**config.mk**
```make
export PLATFORM = asap7
export DESIGN_NAME = error_weight_allocator
export DESIGN_NICKNAME = d
export VERILOG_FILES = /design/src/rtl/error_weight_pkg.sv /design/src/rtl/abs_accumulator.sv /design/src/rtl/error_weight_allocator.sv
export SDC_FILE = /design/constraint.sdc
export NUM_CORES = 1
export LEC_CHECK = 0
export BUFFER_PORTS_ARGS = -buffer_cell BUFx2_ASAP7_75t_R
export CORE_MARGIN = 2
export CORE_UTILIZATION = 60
export CORNER = TC
export CTS_BUF_LIST = BUFx16f_ASAP7_75t_R
export DETAILED_ROUTE_END_ITERATION = 16
export HOLD_SLACK_MARGIN = 12.0
export PLACE_DENSITY = 0.8
export SETUP_SLACK_MARGIN = 30.0
export SYNTH_ARGS = -nofsm -noshare
export SYNTH_HDL_FRONTEND = slang
export SYNTH_SLANG_ARGS = --single-unit
```
**constraint.sdc**
```tcl
# times in ps, capacitances in fF
create_clock -name clk_i -period 625 [get_ports clk_i]
set_input_delay 31.25 -clock clk_i [delete_from_list [all_inputs] [get_ports clk_i]]
set_output_delay 31.25 -clock clk_i [all_outputs]
set_load 2 [all_outputs]
```
**src/rtl/error_weight_pkg.sv**
```systemverilog
// Shared types and constants for the error weight allocator: FSM encoding,
// rank-to-weight mapping and the fixed pairwise comparison schedule.
package error_weight_pkg;

  typedef enum logic [1:0] {
    StAccum,
    StRank,
    StUpdate
  } state_e;

  localparam int unsigned RANK_WEIGHT_0 = 2;
  localparam int unsigned RANK_WEIGHT_1 = 1;
  localparam int unsigned RANK_WEIGHT_2 = 1;
  localparam int unsigned RANK_WEIGHT_3 = 0;
  localparam int unsigned RESET_WEIGHT  = 1;
  localparam int unsigned RANK_CYCLES   = 6;

  // Compare schedule: (0,1),(0,2),(0,3),(1,2),(1,3),(2,3)
  function automatic logic [1:0] pair_lo(input logic [2:0] step);
    case (step)
      3'd0, 3'd1, 3'd2: return 2'd0;
      3'd3, 3'd4:       return 2'd1;
      default:          return 2'd2;
    endcase
  endfunction

  function automatic logic [1:0] pair_hi(input logic [2:0] step);
    case (step)
      3'd0:       return 2'd1;
      3'd1, 3'd3: return 2'd2;
      default:    return 2'd3;
    endcase
  endfunction

  function automatic logic [1:0] rank_to_weight(input logic [1:0] rank);
    case (rank)
      2'd0:    return 2'(RANK_WEIGHT_0);
      2'd1:    return 2'(RANK_WEIGHT_1);
      2'd2:    return 2'(RANK_WEIGHT_2);
      default: return 2'(RANK_WEIGHT_3);
    endcase
  endfunction

endpackage

```
**src/rtl/abs_accumulator.sv**
```systemverilog
// Integrates |error| per sample; on the window-end strobe publishes the final
// sum (including the current sample) as snap_o and restarts from zero.
module abs_accumulator #(
  parameter int unsigned ERROR_WIDTH = 8,
  parameter int unsigned WINDOW_LOG2 = 4
) (
  input  logic                                 clk_i,
  input  logic                                 reset_n_i,
  input  logic                                 sample_valid_i,
  input  logic                                 window_end_i,
  input  logic signed [ERROR_WIDTH-1:0]        error_i,
  output logic [ERROR_WIDTH+WINDOW_LOG2-1:0]   snap_o
);

  localparam int unsigned AccWidth = ERROR_WIDTH + WINDOW_LOG2;

  logic [ERROR_WIDTH-1:0] mag;
  logic [AccWidth-1:0]    sum;
  logic [AccWidth-1:0]    acc_q, acc_d;
  logic [AccWidth-1:0]    snap_q, snap_d;

  // Unsigned negate so the most-negative input maps to 2^(ERROR_WIDTH-1).
  always_comb begin
    mag = error_i[ERROR_WIDTH-1] ? (~error_i + 1'b1) : error_i;
    sum = acc_q + AccWidth'(mag);
  end

  always_comb begin
    acc_d  = acc_q;
    snap_d = snap_q;
    if (sample_valid_i) begin
      if (window_end_i) begin
        snap_d = sum;
        acc_d  = '0;
      end else begin
        acc_d  = sum;
      end
    end
  end

  always_ff @(posedge clk_i or negedge reset_n_i) begin
    if (!reset_n_i) begin
      acc_q  <= '0;
      snap_q <= '0;
    end else begin
      acc_q  <= acc_d;
      snap_q <= snap_d;
    end
  end

  assign snap_o = snap_q;

endmodule

```
**src/rtl/error_weight_allocator.sv**
```systemverilog
// Ranks four error channels by windowed magnitude and publishes 2/1/1/0 weights.
// Optional ERROR_WEIGHT_FREEZE_EN adds freeze_i to hold the current weights.
module error_weight_allocator
  import error_weight_pkg::*;
#(
  parameter int unsigned ERROR_WIDTH  = 8,
  parameter int unsigned WEIGHT_WIDTH = 3,
  parameter int unsigned WINDOW_LOG2  = 4
) (
  input  logic                           clk_i,
  input  logic                           reset_n_i,
  input  logic                           sample_valid_i,
`ifdef ERROR_WEIGHT_FREEZE_EN
  input  logic                           freeze_i,
`endif
  input  logic signed [ERROR_WIDTH-1:0]  error_0_i,
  input  logic signed [ERROR_WIDTH-1:0]  error_1_i,
  input  logic signed [ERROR_WIDTH-1:0]  error_2_i,
  input  logic signed [ERROR_WIDTH-1:0]  error_3_i,
  output logic [WEIGHT_WIDTH-1:0]        weight_0_o,
  output logic [WEIGHT_WIDTH-1:0]        weight_1_o,
  output logic [WEIGHT_WIDTH-1:0]        weight_2_o,
  output logic [WEIGHT_WIDTH-1:0]        weight_3_o,
  output logic                           weights_valid_o,
  output logic                           busy_o
);

  localparam int unsigned AccWidth = ERROR_WIDTH + WINDOW_LOG2;

  logic signed [ERROR_WIDTH-1:0] err [4];
  logic [AccWidth-1:0]           snap [4];

  logic [WINDOW_LOG2-1:0]  cnt_q;
  logic                    window_end;
  state_e                  state_q, state_d;
  logic [2:0]              step_q, step_d;
  logic [1:0]              rank_q [4];
  logic [1:0]              rank_d [4];
  logic [WEIGHT_WIDTH-1:0] weight_q [4];
  logic [WEIGHT_WIDTH-1:0] weight_d [4];
  logic                    valid_q, valid_d;
  logic                    busy_q;
  logic [1:0]              lo, hi;
  logic                    update_en;

  assign err[0] = error_0_i;
  assign err[1] = error_1_i;
  assign err[2] = error_2_i;
  assign err[3] = error_3_i;

  assign window_end = sample_valid_i && (cnt_q == {WINDOW_LOG2{1'b1}});

  for (genvar k = 0; k < 4; k++) begin : g_acc
    abs_accumulator #(
      .ERROR_WIDTH (ERROR_WIDTH),
      .WINDOW_LOG2 (WINDOW_LOG2)
    ) u_acc (
      .clk_i          (clk_i),
      .reset_n_i      (reset_n_i),
      .sample_valid_i (sample_valid_i),
      .window_end_i   (window_end),
      .error_i        (err[k]),
      .snap_o         (snap[k])
    );
  end

  always_ff @(posedge clk_i or negedge reset_n_i) begin
    if (!reset_n_i) begin
      cnt_q <= '0;
    end else if (sample_valid_i) begin
      cnt_q <= cnt_q + 1'b1;
    end
  end

`ifdef ERROR_WEIGHT_FREEZE_EN
  // Freeze is sampled at window end so a release only applies to whole windows.
  logic freeze_q;
  always_ff @(posedge clk_i or negedge reset_n_i) begin
    if (!reset_n_i) begin
      freeze_q <= 1'b0;
    end else if (window_end && state_q == StAccum) begin
      freeze_q <= freeze_i;
    end
  end
  assign update_en = !freeze_q;
`else
  assign update_en = 1'b1;
`endif

  assign lo = pair_lo(step_q);
  assign hi = pair_hi(step_q);

  always_comb begin
    state_d  = state_q;
    step_d   = step_q;
    rank_d   = rank_q;
    weight_d = weight_q;
    valid_d  = 1'b0;
    unique case (state_q)
      StAccum: begin
        if (window_end) begin
          state_d = StRank;
          step_d  = 3'd0;
          for (int k = 0; k < 4; k++) rank_d[k] = 2'd0;
        end
      end
      StRank: begin
        // Ties go to the lower index: the higher index is ranked noisier.
        if (snap[lo] <= snap[hi]) begin
          rank_d[hi] = rank_q[hi] + 2'd1;
        end else begin
          rank_d[lo] = rank_q[lo] + 2'd1;
        end
        if (step_q == 3'(RANK_CYCLES - 1)) begin
          state_d = StUpdate;
        end else begin
          step_d = step_q + 3'd1;
        end
      end
      StUpdate: begin
        state_d = StAccum;
        if (update_en) begin
          for (int k = 0; k < 4; k++) begin
            weight_d[k] = WEIGHT_WIDTH'(rank_to_weight(rank_q[k]));
          end
          valid_d = 1'b1;
        end
      end
      default: state_d = StAccum;
    endcase
  end

  always_ff @(posedge clk_i or negedge reset_n_i) begin
    if (!reset_n_i) begin
      state_q <= StAccum;
      step_q  <= 3'd0;
      valid_q <= 1'b0;
      busy_q  <= 1'b0;
      for (int k = 0; k < 4; k++) begin
        rank_q[k]   <= 2'd0;
        weight_q[k] <= WEIGHT_WIDTH'(RESET_WEIGHT);
      end
    end else begin
      state_q  <= state_d;
      step_q   <= step_d;
      valid_q  <= valid_d;
      busy_q   <= (state_d != StAccum);
      rank_q   <= rank_d;
      weight_q <= weight_d;
    end
  end

  assign weight_0_o      = weight_q[0];
  assign weight_1_o      = weight_q[1];
  assign weight_2_o      = weight_q[2];
  assign weight_3_o      = weight_q[3];
  assign weights_valid_o = valid_q;
  assign busy_o          = busy_q;

endmodule

```
==> impl_metrics.toml, run 1 <==
[critical_path]
timing_worst_setup_path_type = "flop to flop"
critical_path.startpoint_type = "flop"
worstPathRequired_ps = 681
crit_path_max_fo = 15
arrival_ps = 596
worst_setup_path_end_kind = "flop"

[timing]
max_slew.worst_pin.slew_ps = 239
period_share_pct = 86.3
grt_setup_unrepaired = "false"
clock-skew-final_ps = 16.6
max_slew_margin_pct = 25.2
hold_viol = 0
setup-tns-final_ps = 0
setup_viol = 0
finalWorstPathRequiredPeriod_ps = 539
final-max-slew-violation-count = 0
fin_worst_hold_slack_ps = 22.4
achievable-frequency_mhz = 1850

[place]
hpwl_um = 1660
final_wtd_congestion = 0.565
portBuffers = 44

[yosys]
postSynthAreaPerCell_um2 = 0.141
synthesized_instance_count = 909
yosys_most_used_dff = "DFFASRHQNx1_ASAP7_75t_R"
synth-warning-count = 1
yosys.cell_types.count = 47
synthesis.area_um2 = 128
synthTopCellsByArea = "DFFASRHQNx1_ASAP7_75t_R, XNOR2x2_ASAP7_75t_R, AO21x1_ASAP7_75t_R, AND3x1_ASAP7_75t_R, OA21x2_ASAP7_75t_R"
synth-seq-cells = 123
yosysSeqAreaShare_pct = 36.4
post_synthesis_async_set_or_reset_flop_share_pct = 100
yosys.area.top_type = "DFFASRHQNx1_ASAP7_75t_R"
synth_top_area_share_pct = 36.4

[clock_network]
h-tree-depth = 4
post_cts_resized = 0
clk_pin_slew_ps = 11
cts_post_setup_buffers_inserted = 0
worstSkewPairLatency_ps = 68
cts_inserted_buffers = 17
cts-root-to-sink-buffers = 2
hold_buffers = 6
clock_tree_from_tritoncts = "done"
clock_tree.root_cell = "BUFx16f_ASAP7_75t_R"
cts.sink_count = 123

[floorplanning]
floorplan.die_area_um2 = 347
placement_rows = 53
die_width_um = 18.6
start_util_pct = 61.7
io_pins = 49
core_area_um2 = 208
die-height_um = 18.6

[power]
finalPower_mw = 1.83
power_frac_seq_pct = 28.3
power.leakage_nw = 96.1
power.switching_fraction_pct = 38.6
worst_ir_drop_vdd_mv = 5.15
comb_power_share_pct = 55.0
p_int_mw = 1.12
clock_power_share_pct = 16.8
power_density_nw_per_um2 = 12800
power.switching_mw = 0.706

[detailed_routing]
num_vias = 8820
drt_iter0_drc = 286
wl_m3_um = 1200
routedWlPerCell_um = 1.99
maxUsedRoutingLayer = "M5"
postRouteWirelength_um = 2350
vias_per_cell = 7.49
route.antenna.remaining_nets = 0
drc_errors = 0
drtPass1Iterations = 4
detailroute.wirelength.m4_um = 229
m2_length_um = 862

[grt]
total_overflow_reported_by_the_global_router = 0
global_route_wire_length_before_repair_um = 3830
grt_pass1_vias = 7804
maximum_number_of_pins_on_one_net_before_global_route_repair = 124
track_usage_pct = 8.25

[hold_path]
worst_hold_path_type = "primary input to flop"

[layout]
diodes = 0
n_fill_cell = 1031
post_route_cells_drive_above_1_share_pct = 32.8
nets = 1106
areaGrowthSynthToFinish_pct = 11.7

[run_status]
outcome = "completed"

[job]
timing.max_cap.violations = 0
## flip-flops by register name, summed over array words and instances (netlist names)
signal and cells:
weight_2_o 2, weight_1_o 2, cnt_q 4, state_q 2, busy_o 1, step_q 3, g_acc.u_acc.acc_q 48, weight_3_o 2
g_acc.u_acc.snap_o 48, rank_q 8, weights_valid_o 1, weight_0_o 2
## final cells by class
type	count	area (µm²)	area share, %
Multi-Input combinational cell	640	72.7	50.7
Sequential cell	123	46.6	32.6
Tie cell	127	5.55	3.88
Clock buffer	17	5.45	3.81
Timing Repair Buffer	63	4.96	3.46
Inverter	87	3.82	2.67
Tap cell	106	3.09	2.16
Clock inverter	15	1.02	0.713
## Yosys cell counts (all sizes together), types with 2 or more instances
library cell,number
DFFASRHQN,123
AO21,94
INV,87
XNOR2,64
BUF,57
AND3,49
AND2,42
NOR2,41
OA21,39
OR3,37
NAND2,36
MAJ,29
OAI21,25
OA211,24
XOR2,22
AO22,18
OAI22,17
OR2,15
AOI21,14
FA,12
OA22,9
OR4,9
AND4,8
AO32,7
AO221,6
NAND3,5
OA31,5
OR5,3
AO222,2
AO31,2
## power by group through the flow
stage / Clock [mW] / Sequential [mW] / Combinational [mW]
3_3_place_gp: 0 / 0.517 / 0.988
6_report: 0.307 / 0.517 / 1.01
5_1_grt: 0.318 / 0.524 / 1.05
2_1_floorplan: 0 / 0.490 / 0.945
3_5_place_dp: 0 / 0.518 / 0.996
4_1_cts: 0.309 / 0.515 / 1.00
## worst max-delay path: stages (launching register included)
cell	delay, ps
DFFASRHQNx1_ASAP7_75t_R	92
INVx1_ASAP7_75t_R	73
OA211x2_ASAP7_75t_R	68
OR3x1_ASAP7_75t_R	33
XOR2x2_ASAP7_75t_R	35
AND4x2_ASAP7_75t_R	40
AND4x1_ASAP7_75t_R	42
NAND2x1_ASAP7_75t_R	16
OA211x2_ASAP7_75t_R	51
AO221x1_ASAP7_75t_R	40
AO222x2_ASAP7_75t_R	45
## per-layer routing
metal	vias up	GRT usage, %
M1	3287	-
M2	4889	19.6
M3	590	16.7
M4	54	2.07
M5	0	1.84
M6	0	0
M7	-	0
## stage by stage
stage	area, µm²	instances	utilization, %	setup WS, ps
finish	143	1178	68.9	85.7
global route	143	1178	68.9	70.7
CTS	143	1177	68.9	88.2
detailed placement	136	1139	65.5	91.1
global placement	136	1139	65.5	98.0
floorplan	134	1034	-	121
## cells by family after synthesis
logic type / after synthesis / share of synthesized area, %
xor+xnor: 86 / 10.8
simple gates: 247 / 17.5
fa+ha+maj: 41 / 4.88
buf+inv: 144 / 6.91
compound gates: 266 / 23.5
other cells: 2 / 0.0682
flops: 123 / 36.4
## cells in the final DEF (no fill, tap or decap), types with 3 or more instances in the layout
| cell | n |
|---|---|
| AND2x2_ASAP7_75t_R | 42 |
| AND3x1_ASAP7_75t_R | 49 |
| AND4x1_ASAP7_75t_R | 7 |
| AO21x1_ASAP7_75t_R | 92 |
| AO221x1_ASAP7_75t_R | 6 |
| AO22x1_ASAP7_75t_R | 18 |
| AO32x1_ASAP7_75t_R | 7 |
| AOI21x1_ASAP7_75t_R | 14 |
| BUFx16f_ASAP7_75t_R | 17 |
| BUFx2_ASAP7_75t_R | 50 |
| BUFx3_ASAP7_75t_R | 11 |
| DFFASRHQNx1_ASAP7_75t_R | 123 |
| FAx1_ASAP7_75t_R | 12 |
| INVx1_ASAP7_75t_R | 88 |
| INVx2_ASAP7_75t_R | 7 |
| INVx3_ASAP7_75t_R | 4 |
| MAJx2_ASAP7_75t_R | 29 |
| NAND2x1_ASAP7_75t_R | 35 |
| NAND3x1_ASAP7_75t_R | 5 |
| NOR2x1_ASAP7_75t_R | 41 |
| OA211x2_ASAP7_75t_R | 24 |
| OA21x2_ASAP7_75t_R | 39 |
| OA22x2_ASAP7_75t_R | 9 |
| OA31x2_ASAP7_75t_R | 5 |
| OAI21x1_ASAP7_75t_R | 25 |
| OAI22x1_ASAP7_75t_R | 17 |
| OR2x2_ASAP7_75t_R | 15 |
| OR3x1_ASAP7_75t_R | 37 |
| OR4x1_ASAP7_75t_R | 9 |
| OR5x1_ASAP7_75t_R | 3 |
| TIEHIx1_ASAP7_75t_R | 123 |
| TIELOx1_ASAP7_75t_R | 4 |
| XNOR2x2_ASAP7_75t_R | 64 |
| XOR2x2_ASAP7_75t_R | 21 |
## final timing paths
check,start,to,slack [ps],cells past startpoint
max,step_q[2],rank_q[5],86,10
min,error_3_i[0],g_acc[3].u_acc.acc_q[0],22,4
max reg2reg,step_q[2],rank_q[5],86,10
min reg2reg,g_acc[0].u_acc.acc_q[1],g_acc[0].u_acc.acc_q[1],56,1
max in group asynchronous,reset_n_i,weight_1_o[0],454,5
min in group asynchronous,reset_n_i,g_acc[0].u_acc.acc_q[0],32,5
No activity file was read; power rests on OpenSTA's default activity.
==> run 2, diff against run 1 <==
--- a/config.mk
+++ b/config.mk
@@ -14,4 +14,5 @@
 export HOLD_SLACK_MARGIN = 12.0
 export PLACE_DENSITY = 0.8
+export REMOVE_ABC_BUFFERS = 1
 export SETUP_SLACK_MARGIN = 30.0
 export SYNTH_ARGS = -nofsm -noshare
==> constraint.sdc (replaced) <==
# times in ps, capacitances in fF
create_clock -name clk_i -period 660 [get_ports clk_i]
set_input_delay 0 -clock clk_i [delete_from_list [all_inputs] [get_ports clk_i]]
set_output_delay 0 -clock clk_i [all_outputs]
set_load 2 [all_outputs]
==> impl_metrics.toml, run 2 (synthesis gave the netlist of run 1 again) <==
[grt]
maximum_number_of_pins_on_one_net_before_global_route_repair = 74
global_route_wire_length_before_repair_um = 3840
total_overflow_reported_by_the_global_router = 0
grt_pass1_vias = 8109
track_usage_pct = 8.21

[timing]
grt_setup_unrepaired = "false"
achievable-frequency_mhz = 1850
period_share_pct = 82.0
post-route-worst-setup-slack_ps = 119
max_slew_margin_pct = 35.1
hold_viol = 0
final-max-slew-violation-count = 0
finalWorstPathRequiredPeriod_ps = 541
clock-skew-final_ps = 5.78
max_slew.worst_pin.slew_ps = 208
setup_viol = 0
setup-tns-final_ps = 0

[critical_path]
worstPathCellList = "BUFx3, AO21x1, OA211x2, OR3x1, XOR2x2, AND3x1, AND4x1, NAND2x1, OA211x2, AO221x1, AO222x2"
arrival_ps = 591
crit_top_cell = "OA211x2_ASAP7_75t_R"
cpPeakStageDelay_ps = 99
critical_path.startpoint_type = "flop"
critPathBufInv = 1
timing_worst_setup_path_type = "flop to flop"
cpMaxStageDelayCell = "DFFASRHQNx1_ASAP7_75t_R"
crit_path_max_fo = 27
worst_setup_path_end_kind = "flop"
worstPathRequired_ps = 710
cp_top_delay_family = "compound AO/OA/AOI/OAI gates"

[detailed_routing]
vias_per_cell = 7.39
drt_iter0_drc = 297
num_vias = 8805
postRouteWirelength_um = 2300
drtPass1Iterations = 4
route.antenna.remaining_nets = 0
drc_errors = 0
routedWlPerCell_um = 1.93

[layout]
n_fill_cell = 1117
layout_common_cells = "DFFASRHQNx1_ASAP7_75t_R, TIEHIx1_ASAP7_75t_R, AO21x1_ASAP7_75t_R"
diodes = 0
nets = 1119
areaGrowthSynthToFinish_pct = 12.4
postLayoutCoreUtil_pct = 69.3
post_route_cells_drive_above_1_share_pct = 33.7

[floorplanning]
core_area_um2 = 208
die_width_um = 18.6
floorplan.die_area_um2 = 347
placement_rows = 53
start_util_pct = 61.7
die-height_um = 18.6
io_pins = 49

[place]
pre_cts_slack_ps = 133
portBuffers = 44
final_wtd_congestion = 0.581
hpwl_um = 1610

[clock_network]
worstSkewPairLatency_ps = 59
h-tree-depth = 4
clock_tree.root_cell = "BUFx16f_ASAP7_75t_R"
hold_buffers = 23
cts_inserted_buffers = 17
cts_post_setup_buffers_inserted = 0
cts.sink_count = 123
cts-root-to-sink-buffers = 2
clk_pin_slew_ps = 11
clock_tree_from_tritoncts = "done"
post_cts_resized = 0

[power]
worst_ir_drop_vdd_mv = 4.42
finalPower_mw = 1.72
power_density_nw_per_um2 = 12000
power.leakage_nw = 97.0

[job]
timing.max_cap.violations = 0

[run_status]
outcome = "completed"

[hold_path]
worst_hold_path_type = "primary input to flop"
-- run 2: cell types whose count changed in the layout (fill, tap and decap cells not counted) --
cell	previous run	this run
BUFx3_ASAP7_75t_R	11	7
BUFx2_ASAP7_75t_R	50	66
INVx2_ASAP7_75t_R	7	8
BUFx10_ASAP7_75t_R	1	0
INVx5_ASAP7_75t_R	2	1
INVx4_ASAP7_75t_R	1	4
BUFx6f_ASAP7_75t_R	1	3
INVx3_ASAP7_75t_R	4	2
INVx1_ASAP7_75t_R	88	87
-- run 2: worst paths after layout --
path / from / to / slack [ps] / cells past startpoint
min in group asynchronous: reset_n_i / weight_3_o[0] / 23 / 6
max reg2reg: step_q[0] / rank_q[5] / 119 / 11
max in group asynchronous: reset_n_i / g_acc[0].u_acc.snap_o[4] / 545 / 6
max: step_q[0] / rank_q[5] / 119 / 11
min reg2reg: g_acc[1].u_acc.acc_q[1] / g_acc[1].u_acc.acc_q[1] / 57 / 1
min: error_2_i[2] / g_acc[2].u_acc.snap_o[2] / 15 / 4
-- run 2: area by class of cell --
cell class	instances	area, µm²	share of cell area, %
repair buffers	76	5.86	4.07
tie cells	127	5.55	3.85
multi-input cells	640	72.7	50.4
flip-flops and latches	123	46.6	32.4
well taps	106	3.09	2.14
clock inverters	15	1.05	0.728
inverters	87	3.82	2.65
clock buffers	17	5.45	3.78
-- run 2: layer usage --
| metal | GRT usage (%) | share of wire (%) | routed length [µm] |
|---|---|---|---|
| M2 | 18.9 | 37 | 842 |
| M3 | 16.9 | 51 | 1170 |
| M4 | 1.94 | 9.2 | 211 |
| M5 | 2.27 | 3.0 | 68 |
| M6 | 0 | 0 | 0 |
| M7 | 0 | 0 | 0 |
-- run 2: per-stage QoR --
stage	std cells	hold slack, ps	area, µm²
3_5_place_dp	1136	28.0	136
6_report	1191	15.3	144
2_1_floorplan	977	-26.7	129
4_1_cts	1191	12.6	144
3_3_place_gp	1136	28.7	136
5_1_grt	1191	17.1	144
-- run 2: tightest hold or removal path: stages --
cell	delay, ps
BUFx2_ASAP7_75t_R	17
XNOR2x2_ASAP7_75t_R	27
FAx1_ASAP7_75t_R	18
AO21x1_ASAP7_75t_R	24
-- run 2: report_power, final --
group          leakage, nW  switching [mW]  total, mW  internal, mW
registers             21.5           0.117      0.487         0.370
logic                 65.8           0.436      0.946         0.510
clock network         9.77           0.108      0.291         0.183
==> run 3, diff against run 2 <==
Clock period 660 ps to 540 ps, I/O delays scaled along.
==> impl_metrics.toml, run 3 (synthesis gave the netlist of run 1 again) <==
[run_status]
outcome = "completed"

[clock_network]
cts-root-to-sink-buffers = 2
worstSkewPairLatency_ps = 63
clock_tree.root_cell = "BUFx16f_ASAP7_75t_R"
clk_pin_slew_ps = 11
h-tree-depth = 4
cts_inserted_buffers = 17
clock_tree_from_tritoncts = "done"
cts.sink_count = 123

[timing]
max_slew.worst_pin.slew_ps = 253
finalWorstPathRequiredPeriod_ps = 498
setup-tns-final_ps = 0
period_share_pct = 92.1
final-max-slew-violation-count = 0
achievable-frequency_mhz = 2010
max_slew_margin_pct = 21.0
hold_viol = 0
setup_viol = 0
grt_setup_unrepaired = "true"
clock-skew-final_ps = 8.49

[power]
power.switching_mw = 0.824
clock_power_share_pct = 17.0
worst_ir_drop_vdd_mv = 5.73
p_int_mw = 1.32
finalPower_mw = 2.14
power.switching_fraction_pct = 38.5
power_density_nw_per_um2 = 14700
power.leakage_nw = 99.6
comb_power_share_pct = 55.2
power_frac_seq_pct = 27.7

[floorplanning]
die-height_um = 18.6
placement_rows = 53
io_pins = 49
start_util_pct = 61.7
floorplan.die_area_um2 = 347
core_area_um2 = 208
die_width_um = 18.6

[hold_path]
worst_hold_path_type = "primary input to flop"

[critical_path]
worstPathRequired_ps = 590
cpMaxStageDelayCell = "DFFASRHQNx1_ASAP7_75t_R"
cpPeakStageDelay_ps = 81
critical_path.startpoint_type = "flop"
arrival_ps = 548
crit_path_max_fo = 17
timing_worst_setup_path_type = "flop to flop"
crit_top_cell = "OA211x2_ASAP7_75t_R"
setup.reg_to_reg.worst_slack_ps = 42
worst_setup_path_end_kind = "flop"
worstPathCellList = "BUFx3, AO21x1, OA211x2, OR3x1, XOR2x2, AND4x2, AND4x1, NAND2x1, OA211x2, AO221x1, AO222x2"

[grt]
total_overflow_reported_by_the_global_router = 0
grt_pass1_vias = 7967
maximum_number_of_pins_on_one_net_before_global_route_repair = 69
global_route_wire_length_before_repair_um = 3860
track_usage_pct = 8.32

[place]
portBuffers = 44
final_wtd_congestion = 0.608
hpwl_um = 1690
place_area_um2 = 137

[detailed_routing]
maxUsedRoutingLayer = "M5"
route.antenna.remaining_nets = 0
detailroute.wirelength.m4_um = 219
postRouteWirelength_um = 2370
drc_errors = 0
routedWlPerCell_um = 1.97
drt_iter0_drc = 276
m2_length_um = 860
drtPass1Iterations = 4
num_vias = 8966
wl_m3_um = 1240
vias_per_cell = 7.46

[layout]
areaGrowthSynthToFinish_pct = 13.5
layout_common_cells = "DFFASRHQNx1_ASAP7_75t_R, TIEHIx1_ASAP7_75t_R, AO21x1_ASAP7_75t_R"
diodes = 0
post_route_cells_drive_above_1_share_pct = 34.7
postLayoutCoreUtil_pct = 70.0
finalInstanceArea_um2 = 146
nets = 1130

[job]
timing.max_cap.violations = 0
[run 3: power by group through the flow]
stage               Combinational [mW]  Sequential [mW]  Clock, mW
floorplan                         1.02            0.594          0
global placement                  1.15            0.598          0
detailed placement                1.16            0.599          0
CTS                               1.17            0.596      0.366
global route                      1.23            0.603      0.377
finish                            1.18            0.594      0.365
[run 3: path summary, 6_finish.rpt]
| check | from | endpoint | cells past startpoint |
|---|---|---|---|
| worst min-delay path | error_2_i[0] | g_acc[2].u_acc.snap_o[0] | 4 |
| min in group asynchronous | reset_n_i | g_acc[2].u_acc.acc_q[6] | 6 |
| worst max register to register | step_q[1] | rank_q[5] | 11 |
| worst max-delay path | step_q[1] | rank_q[5] | 11 |
| worst min register to register | g_acc[0].u_acc.acc_q[1] | g_acc[0].u_acc.acc_q[1] | 1 |
| max in group asynchronous | reset_n_i | g_acc[0].u_acc.snap_o[10] | 6 |
[run 3: repair_timing]
action | 4_1_cts | 5_1_grt
gates resized for setup | 0 | 3
hold buffers | 22 | 1
setup buffers | 0 | 2
endpoints found under the hold margin | 71 | 1
setup endpoints to repair | 0 | 5
[run 3: area by class of cell]
type,instances,area (µm²)
tie,127,5.55
multi-input combinational,640,72.7
inverter,87,3.83
tap,106,3.09
clock inverter,15,1.24
sequential,123,46.6
clock buffer,17,5.45
timing repair buffer,87,7.06
fill,1019,62.3
[run 3: per-layer routing]
metal  vias to the layer above  global-route usage [%]
M1                        3334                       -
M2                        5032                    19.1
M3                         542                    17.3
M4                          58                    2.12
M5                           0                    1.90
M6                           0                       0
M7                           -                       0
[run 3: per-stage QoR]
step | hold WS (ps) | instances | setup slack (ps)
floorplan | -26.7 | 977 | -92.2
global placement | 31.3 | 1145 | 44.5
detailed placement | 30.3 | 1145 | 37.2
CTS | 12.2 | 1199 | 31.6
global route | 13.2 | 1202 | 28.3
finish | 11.8 | 1202 | 42.5
[run 3: worst max-delay path: cells and delay by family, from the launching register on]
| family | cells | cell delay [ps] |
|---|---|---|
| and+or+nand+nor | 4 | 130 |
| AOI/OAI and AO/OA | 5 | 193 |
| DFF | 1 | 81 |
| xor gates and xnor gates | 1 | 35 |
| buffers and inverters | 1 | 44 |
